File: src/rtl/sr_latch.sv
// sr_latch -- clocked set/reset storage element with a defined S=R=1 response.
//
// Behaves like an SR latch whose inputs are sampled on the rising edge of clk.
// Unlike an unclocked NOR latch, Q and Qn are always complementary, and the
// S=R=1 case is resolved by the BOTH_POLICY parameter rather than producing
// the illegal both-low output.
//
// Parameters
//   BOTH_POLICY  S=R=1 response: 0 = hold, 1 = reset-dominant (default),
//                2 = set-dominant; any other value is treated as 1.
//
// Ports
//   clk      in   rising-edge clock for all state
//   rst_n    in   synchronous active-low reset (Q=0, Qn=1, flags cleared)
//   S        in   set request, sampled on the rising edge of clk
//   R        in   reset request, sampled on the rising edge of clk
//   Q        out  stored state, registered
//   Qn       out  complement of Q, registered
//   invalid  out  high for the cycle after an edge that sampled S=R=1
//   changed  out  high for the cycle after an edge where Q changed value
//
// State  | meaning
// -------+--------------------------------
// ST_CLR | stored value 0 (Q=0, Qn=1)
// ST_SET | stored value 1 (Q=1, Qn=0)

module sr_latch #(
    parameter int BOTH_POLICY = 1
) (
    input  logic clk,
    input  logic rst_n,
    input  logic S,
    input  logic R,
    output logic Q,
    output logic Qn,
    output logic invalid,
    output logic changed
);

    // Out-of-range policy values collapse to reset-dominant.
    localparam int POLICY = ((BOTH_POLICY == 0) || (BOTH_POLICY == 2)) ? BOTH_POLICY : 1;

    typedef enum logic {
        ST_CLR = 1'b0,
        ST_SET = 1'b1
    } state_t;

    state_t state;
    state_t state_next;
    logic   qn_reg;
    logic   invalid_reg;
    logic   changed_reg;

    // State register. Qn gets its own flop, loaded with the complement of the
    // next state, so both outputs come straight from registers and can never
    // be equal.
    always_ff @(posedge clk) begin
        if (!rst_n) begin
            state       <= ST_CLR;
            qn_reg      <= 1'b1;
            invalid_reg <= 1'b0;
            changed_reg <= 1'b0;
        end else begin
            state       <= state_next;
            qn_reg      <= ~state_next;
            invalid_reg <= S & R;
            changed_reg <= (state_next != state);
        end
    end

    // Next-state logic.
    always_comb begin
        state_next = state;
        unique case ({S, R})
            2'b10: state_next = ST_SET;
            2'b01: state_next = ST_CLR;
            2'b11: begin
                if (POLICY == 0) begin
                    state_next = state;
                end else if (POLICY == 2) begin
                    state_next = ST_SET;
                end else begin
                    state_next = ST_CLR;
                end
            end
            default: state_next = state;
        endcase
    end

    // Output logic.
    always_comb begin
        Q       = (state == ST_SET);
        Qn      = qn_reg;
        invalid = invalid_reg;
        changed = changed_reg;
    end

endmodule

File: config.mk
export PLATFORM = asap7
export DESIGN_NAME = sr_latch
export DESIGN_NICKNAME = d
export VERILOG_FILES = /design/src/rtl/sr_latch.sv
export SDC_FILE = /design/constraint.sdc
export NUM_CORES = 1
export LEC_CHECK = 0
export ABC_AREA = 0
export BUFFER_PORTS_ARGS = -buffer_cell BUFx2_ASAP7_75t_R
export CAP_MARGIN = 0
export CORE_AREA = 1 1 5.1 5.3
export CORNER = BC
export DETAILED_ROUTE_END_ITERATION = 7
export DIE_AREA = 0 0 6.1 6.3
export GPL_TIMING_DRIVEN = 0
export PLACE_DENSITY = 0.37
export SYNTH_ARGS = -nofsm -noshare
export SYNTH_HDL_FRONTEND = slang
export SYNTH_SLANG_ARGS = --single-unit
File: constraint.sdc
# times in ps, capacitances in fF
create_clock -name clk -period 140 [get_ports clk]
set_clock_uncertainty 10 [all_clocks]
set_input_delay 14 -clock clk [delete_from_list [all_inputs] [get_ports clk]]
set_output_delay 14 -clock clk [all_outputs]
set_load 5 [all_outputs]
==> parameters.txt, run 1 <==
Parameter                              Value

Logic synthesis
  Synth area leader    DFFHQNx1
  Commonest cells in the synthesized netlist    4 x DFFHQNx1, 4 x INVx1, 2 x AND3x1
  Total standard cell area after synthesis    approximately 2.2 µm²
  Share of the synthesized netlist area taken by xor and xnor gates    0
  Synthesized netlist net count    20
  Count of warnings emitted by yosys    1
  Dominant combinational cell family by area after synthesis    buffers and inverters
  Area share of and/or/nand/nor cells after synthesis    0.122
  Mean Syn Cell Area    0.135 µm²
  Primary flip-flop cell chosen by synthesis mapping    DFFHQNx1
  Number of flip-flops and latches in the synthesized netlist    4
  Fraction of post-synthesis cell area in the top cell type by area    0.541
  Number of cells produced by synthesis    16
  Share of the synthesized area in compound gates (AO/OA/AOI/OAI)    0.101
  Portion of the post-synthesis area used by sequential elements    0.541
  Top area cells in the synthesized netlist    DFFHQNx1 54%, AND3x1 8.1%, INVx1 8.1%
  Async SR Flop Fraction    0
  Number of distinct standard cells referenced by the synthesized netlist    9
  Adder-Cell Fraction of Synth Area    0

STA
  Transition time at the pin with the least slew margin    31.0 ps
  Number of pins exceeding their max-slew limit in the final report    0
  Final clock period utilization by the worst path    0.875
  Worst relative slew slack    0.903
  Total Neg Setup Slack    0 ps
  Total of endpoints with negative setup slack in the final report    0
  Timing-limited maximum frequency    8.16 GHz
  Hold violation total from the final report    0
  RSZ-0062 raised after global routing    false
  Fin worst setup slack    roughly 18 ps
  Minimum clock period    around 120 ps

Global route
  First-pass GRT wire length    around 56 µm
  Maximum number of pins on one net before global-route repair    4
  Overall overflow remaining after global route    0
  Via count of the first global-routing pass    between 150 and 200
  Total global-route track usage    0.0140

Power
  Power density over cell area    roughly 27000 mW/mm²
  Sw Ratio    0.238
  Worst-case vdd ir drop    4.33 mV
  Sequential cell fraction of total power    0.433
  Share of total power in combinational logic    0.153
  Clock share of power    0.414
  Net switching power    ~26 µW
  Internal power of the cells    between 80 and 90 µW
  Leakage power summed over all cells    about 0.0021 µW

Worst setup path
  CP delay by family, top    flip-flops
  Startpoint-to-endpoint class of the critical path    reg2out
  CP peak stage delay    44 ps
  Max stage delay cell, worst path    DFFHQNx1
  Number of buffers and inverters on the critical path    2
  Critical path launch point    Q
  Worst-path cell chain    INVx4 > BUFx2
  Type of element capturing the critical path    output pin
  Critical-path maximum fanout    3
  Arrival time at the worst endpoint    roughly 100 ps
  Critical R2R Launch    Q
  Data required time of the worst path    roughly 120 ps
  Critical path launch point type    flip-flop

CTS
  Clock latency on the worst-skew pair    25 ps
  H-Tree Depth    1
  Post-CTS clock slew at the launch and capture registers of the worst setup and hold paths    approximately 6.9 ps
  Clock tree buffer depth    2
  Sink count of the clock tree    4
  TritonCTS clock tree    done
  TritonCTS buffer count    3
  Clock tree root driver cell    BUFx2
  PostCTS Resize Cnt    0

Routing
  Routed Antenna Nets    0
  Vias after detailed routing    170
  Drc violations    0
  Detailed Route WL    around 32 µm
  Number of DRC violations after detailed-routing iteration 0    0
  Number of optimization iterations in the first detailed-route pass    1
  Detail-routed via count per cell    approximately 2.9
  Drt wl/cell    ~0.54 µm

Final layout
  Final non-filler cell total    just under 60
  Area of all placed cells without fillers    around 4 µm²
  Post-Route Utilization    0.243
  Count of inserted antenna diode cells    0
  Number of nets at the end of the flow    35
  Layout-stage area growth over the synthesis result    84.4%
  Share of layout cells above drive strength 1    0.655

Placed design
  Global placement routability congestion    approximately 0.46
  Total half-perimeter wirelength after legalization and detailed placement    just under 30 µm
  Total instance count after detailed placement    53
  Number of buffers added on ports    7
  Cell Area, Placed    about 3.5 µm²
  Worst slack at placement    between 20 and 25 ps

Die
  Total Die Area    about 38 µm²
  I/O Pins    8
  Initial standard-cell utilization of the core    0.132
  Placement Rows    15
  Height of the die    around 6.3 µm
  Standard cell core area    around 16 µm²
  Horizontal die dimension    about 6.1 µm

Hold path
  Kind of path behind the tightest hold check    in2reg
  Min-Delay Startpoint    R

Run
  Max-capacitance violation count    0

Run status
  Result of the run    finished, final reports clean
[layer usage]
| metal | routed length, µm | vias up | share of wire | track usage |
|---|---|---|---|---|
| M7 | 0 | - | 0 | 0 |
| M1 | - | 72 | - | - |
| M4 | 3 | 7 | 0.094 | 0.0103 |
| M5 | 5 | 0 | 0.16 | 0.0272 |
| M3 | 13 | 10 | 0.41 | 0.0203 |
| M2 | 9 | 81 | 0.28 | 0.0143 |
| M6 | 0 | 0 | 0 | 0 |
[stage by stage]
step / total power (µW) / hold slack (ps)
after detailed placement: 62.6 / 18.0
after CTS: 109 / 3.52
after floorplan: 57.2 / 3.46
after global placement: 62.5 / 17.8
after global routing: 111 / 3.92
final: 108 / 3.80
[layout make-up]
type / count / area [µm²]
sequential: 4 / 1.17
inverter: 6 / 0.365
tap: 30 / 0.875
buffer: 1 / 0.146
timing repair buffer: 10 / 0.729
multi-input combinational: 5 / 0.481
clock buffer: 3 / 0.219
fill: 82 / 12.4
[layout by cell type, fill, tap and decap left out]
cell type,count
AND2x2,1
AND3x1,2
BUFx2,13
BUFx6f,1
DFFHQNx1,4
INVx1,4
INVx4,1
INVx5,1
OA211x2,1
OA21x2,1
[worst register-to-register path, stage by stage, from the launching register on]
cell and delay, ps:
DFFHQNx1 45, INVx4 7, OA211x2 23, BUFx6f 14, INVx5 4
[kinds of logic (layout without fill, tap and decap cells)]
| logic type | Yosys count | count (layout) |
|---|---|---|
| AOI/OAI and AO/OA | 2 | 2 |
| buffers and inverters | 7 | 20 |
| DFF | 4 | 4 |
| and+or+nand+nor | 3 | 3 |
[power by group through the flow]
stage | Clock (µW) | Sequential [µW] | Combinational (µW)
6_report | 44.7 | 46.8 | 16.5
5_1_grt | 47.4 | 46.8 | 17.2
4_1_cts | 45.6 | 46.8 | 16.7
3_5_place_dp | 0 | 47.6 | 15.1
3_3_place_gp | 0 | 47.6 | 14.9
2_1_floorplan | 0 | 47.5 | 9.75
[path summary, 6_finish.rpt]
kind,slack [ps],depth (start not counted),endpoint
max,18,2,Q
max reg2reg,27,4,Qn
min,4,3,invalid
min reg2reg,50,2,changed
[timing repair]
action,in CTS,in global routing
endpoints found under the hold margin,2,0
hold buffers,3,0
setup buffers,0,0
Note: power is estimated with default switching activity, not from simulation.
==> run 2, diff against run 1 <==
- CTS_BUF_LIST: not set -> BUFx8_ASAP7_75t_R
- PLACE_DENSITY: 0.37 -> 0.42
==> run 2 against run 1 <==
- core utilization up 3.2 points
- critical path depth is the same
- first-iteration DRC count unchanged
- combinational power increased by 12%
- wire length increased by 19%
- non-clock buffer count is 3 higher
- clock power rose to 2.6 times the previous value
- die area unchanged
- global-route usage grew 0.29 points
- sequential power about the same
- hold slack improved by 7.2 ps
- worst setup slack got worse by 5.3 ps
- highest routed layer unchanged
==> parameters.txt, run 2 (synthesis gave the netlist of run 1 again) <==
Parameter                              Value

Final layout
  Count of inserted antenna diode cells    0
  Area of all placed cells without fillers    between 4 and 5 µm²
  Share of layout cells above drive strength 1    0.688
  Post-Route Utilization    0.275
  Layout-stage area growth over the synthesis result    109%
  Final non-filler cell total    62
  Top library cells by usage in the layout, fill and taps aside    13 x BUFx2, 4 x DFFHQNx1, 4 x INVx1
  Number of nets at the end of the flow    38
  Leading cell type in the layout, fill and taps excluded    BUFx2

STA
  WHS    roughly 11 ps
  Timing-limited maximum frequency    7.83 GHz
  Transition time at the pin with the least slew margin    30.8 ps
  Final clock period utilization by the worst path    0.913
  Minimum clock period    128 ps
  Number of pins exceeding their max-slew limit in the final report    0
  RSZ-0062 raised after global routing    false
  Hold violation total from the final report    0
  Worst relative slew slack    0.904
  Total of endpoints with negative setup slack in the final report    0
  Total Neg Setup Slack    0 ps

Global route
  Via count of the first global-routing pass    slightly below 200
  First-pass GRT wire length    approximately 70 µm
  Maximum number of pins on one net before global-route repair    4
  Total global-route track usage    0.0169
  Overall overflow remaining after global route    0

Routing
  Number of DRC violations after detailed-routing iteration 0    0
  Wire length on M3    approximately 14 µm
  Wire length on M2    roughly 12 µm
  M4 routed wirelength    about 8 µm
  Number of optimization iterations in the first detailed-route pass    1
  Drt wl/cell    just over 0.6 µm
  Detailed Route WL    around 38 µm
  Detail-routed via count per cell    about 2.7
  Routed Antenna Nets    0
  Vias after detailed routing    ~170
  Drc violations    0

Die
  Placement Rows    15
  Standard cell core area    around 16 µm²
  Initial standard-cell utilization of the core    0.132
  Height of the die    approximately 6.3 µm
  I/O Pins    8
  Horizontal die dimension    6.10 µm
  Total Die Area    38.4 µm²

Worst setup path
  Critical path launch point type    flip-flop
  Data required time of the worst path    116 ps
  Startpoint-to-endpoint class of the critical path    reg2out
  Type of element capturing the critical path    output pin
  Critical-path maximum fanout    3
  Arrival time at the worst endpoint    between 100 and 150 ps

Power
  Leakage power summed over all cells    around 0.0026 µW
  Power density over cell area    40200 mW/mm²
  Worst-case vdd ir drop    between 7 and 8 mV

Placed design
  Cell Area, Placed    between 3 and 4 µm²
  Total instance count after detailed placement    53
  Number of buffers added on ports    7
  Global placement routability congestion    0.460

Run
  Max-capacitance violation count    0

CTS
  TritonCTS buffer count    3
  H-Tree Depth    1
  Sink count of the clock tree    4
  TritonCTS clock tree    done
  Clock latency on the worst-skew pair    about 30 ps
  Clock tree buffer depth    2
  PostCTS Resize Cnt    0
  Clock tree root driver cell    BUFx8
  Post-CTS clock slew at the launch and capture registers of the worst setup and hold paths    7 ps

Hold path
  Kind of path behind the tightest hold check    in2reg

Run status
  Result of the run    finished, final reports clean
==> run 2: critical path: stages, from the launching register on <==
cell	delay [ps]
DFFHQNx1	44
INVx4	8
BUFx2	20
==> run 2: cell type report <==
| cell class | count | area [µm²] |
|---|---|---|
| clock buffer | 3 | 0.525 |
| tap | 30 | 0.875 |
| buffer | 1 | 0.146 |
| multi-input combinational | 5 | 0.481 |
| fill | 80 | 11.9 |
| sequential | 4 | 1.17 |
| inverter | 6 | 0.365 |
| timing repair buffer | 13 | 0.948 |
==> run 2: per-layer routing <==
metal / GRT usage / vias to the layer above / share of wire
M1: - / 78 / -
M2: 0.0205 / 76 / 0.32
M3: 0.0252 / 12 / 0.37
M4: 0.0218 / 3 / 0.21
M5: 0.0196 / 0 / 0.053
M6: 0 / 0 / 0
M7: 0 / - / 0
==> run 2: metrics by stage <==
step | total power (µW) | setup slack [ps]
4_1_cts | 183 | 12.6
3_5_place_dp | 62.6 | 24.5
2_1_floorplan | 57.2 | 19.8
3_3_place_gp | 62.5 | 23.8
6_report | 181 | 12.2
5_1_grt | 186 | 11.0
==> run 2: power breakdown <==
part           internal (µW)  switching, µW
Sequential              45.7           1.09
Combinational           9.77           8.66
Clock                   96.2           19.7
Total                    152           29.5
==> run 2: path summary, 6_finish.rpt <==
kind          from       to  slack (ps)  cells after the start
max              Q        Q          12                      2
min          rst_n  changed          11                      4
min reg2reg      Q  changed          51                      2
max reg2reg      Q       Qn          27                      4
==> run 2: repair_timing <==
action	4_1_cts	5_1_grt
hold buffers	6	0
endpoints found under the setup margin	0	0
hold endpoints to repair	2	0
setup buffers	0	0
==> run 3, diff against run 2 <==
- PLACE_DENSITY: 0.42 -> 0.31
==> run 3 against run 2 <==
- wire length is 5.3% lower
- largest power group unchanged
- core utilization is the same
- register-to-register slack about the same
- non-clock buffer count did not move
- hold slack got worse by 0.44 ps
- combinational power hardly changed
- sequential power about the same
- total power fell by 0.22%
- critical path depth is the same
==> parameters.txt, run 3 (synthesis gave the netlist of run 1 again) <==
Parameter                              Value

STA
  Total of endpoints with negative setup slack in the final report    0
  Total Neg Setup Slack    0 ps
  Hold violation total from the final report    0
  Timing-limited maximum frequency    between 7 and 8 GHz
  Worst relative slew slack    0.904
  Minimum clock period    approximately 130 ps
  Transition time at the pin with the least slew margin    approximately 31 ps
  Final clock period utilization by the worst path    0.910
  RSZ-0062 raised after global routing    false
  Number of pins exceeding their max-slew limit in the final report    0

Routing
  Detailed Route WL    36 µm
  Number of DRC violations after detailed-routing iteration 0    1
  Drt wl/cell    roughly 0.58 µm
  Number of optimization iterations in the first detailed-route pass    2
  Drc violations    0
  Vias after detailed routing    between 150 and 200
  Routed Antenna Nets    0
  Detail-routed via count per cell    ~2.8

Final layout
  Number of nets at the end of the flow    38
  Layout-stage area growth over the synthesis result    109%
  Area of all placed cells without fillers    between 4 and 5 µm²
  Leading cell type in the layout, fill and taps excluded    BUFx2
  Share of layout cells above drive strength 1    0.688
  Count of inserted antenna diode cells    0
  Top library cells by usage in the layout, fill and taps aside    13 x BUFx2, 4 x DFFHQNx1, 4 x INVx1

Power
  Share of total power in combinational logic    0.102
  Internal power of the cells    approximately 150 µW
  Sw Ratio    0.161
  Net switching power    between 20 and 30 µW
  Clock share of power    0.639
  Leakage power summed over all cells    0.00258 µW
  Worst-case vdd ir drop    around 6.2 mV
  Sequential cell fraction of total power    0.259
  Power density over cell area    between 40000 and 50000 mW/mm²

CTS
  H-Tree Depth    1
  Clock tree buffer depth    2
  Clock tree root driver cell    BUFx8
  Post-CTS clock slew at the launch and capture registers of the worst setup and hold paths    between 6 and 7 ps
  TritonCTS buffer count    3
  TritonCTS clock tree    done
  Sink count of the clock tree    4
  PostCTS Resize Cnt    0
  Clock latency on the worst-skew pair    around 30 ps

Run
  Max-capacitance violation count    0

Worst setup path
  Startpoint-to-endpoint class of the critical path    reg2out
  Arrival time at the worst endpoint    between 100 and 150 ps
  Data required time of the worst path    116 ps
  Critical-path maximum fanout    3
  CP peak stage delay    between 40 and 50 ps
  Max stage delay cell, worst path    DFFHQNx1
  Worst-path cell chain    INVx4 > BUFx2
  Type of element capturing the critical path    output pin
  Critical path launch point type    flip-flop

Die
  Height of the die    ~6.3 µm
  Horizontal die dimension    slightly above 6 µm
  Total Die Area    38.4 µm²
  Standard cell core area    16.4 µm²
  Placement Rows    15
  I/O Pins    8
  Initial standard-cell utilization of the core    0.132

Placed design
  Global placement routability congestion    0.475
  Number of buffers added on ports    7
  Cell Area, Placed    roughly 3.5 µm²

Global route
  M3 demand-to-capacity share in global routing    0.0203
  First-pass GRT wire length    60 µm
  Global-route M2 utilization    0.0153
  Overall overflow remaining after global route    0
  Via count of the first global-routing pass    200
  Total global-route track usage    0.0144
  Busiest metal layer after global routing    M5
  M4 usage in global routing    0.0161
  Maximum number of pins on one net before global-route repair    4

Run status
  Result of the run    finished, final reports clean

Hold path
  Kind of path behind the tightest hold check    in2reg
-- run 3: cell counts in the layout (fill, tap and decap cells not counted) --
No cell type changed its count.
-- run 3: per-stage QoR --
stage          total power [µW]  hold slack, ps  utilization  setup WS, ps  cells
2_1_floorplan              57.2            3.46            -          19.8     16
3_5_place_dp               62.7            17.9        0.216          22.9     53
3_3_place_gp               62.5            17.9        0.216          23.3     53
6_report                    181            10.6        0.275          12.6     62
5_1_grt                     185            11.7        0.275          10.7     62
4_1_cts                     182            10.1        0.275          12.0     62
-- run 3: worst max-delay path: cells and delay by family (launching register included) --
kind	cells	cell delay [ps]
buf+inv	2	28
flops	1	44
-- run 3: power groups by stage --
stage	sequential (µW)	combinational, µW	clock, µW
2_1_floorplan	47.5	9.75	0
3_3_place_gp	47.6	14.9	0
3_5_place_dp	47.6	15.1	0
4_1_cts	46.8	18.5	117
5_1_grt	46.9	19.1	119
6_report	46.8	18.4	116
-- run 3: final timing paths --
check / to / start / depth (start not counted) / slack, ps
max: Q / Q / 2 / 13
min: invalid / R / 4 / 11
max reg2reg: Qn / Q / 4 / 27
min reg2reg: changed / Q / 2 / 51
-- run 3: timing repair --
item | 4_1_cts | 5_1_grt
endpoints found under the hold margin | 2 | 0
hold buffers | 6 | 0
setup buffers | 0 | 0
setup endpoints to repair | 0 | 0
-- run 3: area by class of cell --
cell class,instances,area [µm²]
fill,85,11.9
timing repair buffer,13,0.948
multi-input combinational,5,0.481
buffer,1,0.146
clock buffer,3,0.525
inverter,6,0.365
tap,30,0.875
sequential,4,1.17
-- run 3: metal layers --
metal,part of all wire,wire length (µm),up-vias
M1,-,-,78
M2,0.31,11,78
M3,0.31,11,11
M4,0.25,9,4
M5,0.11,4,0
M6,0,0,0
M7,0,0,-
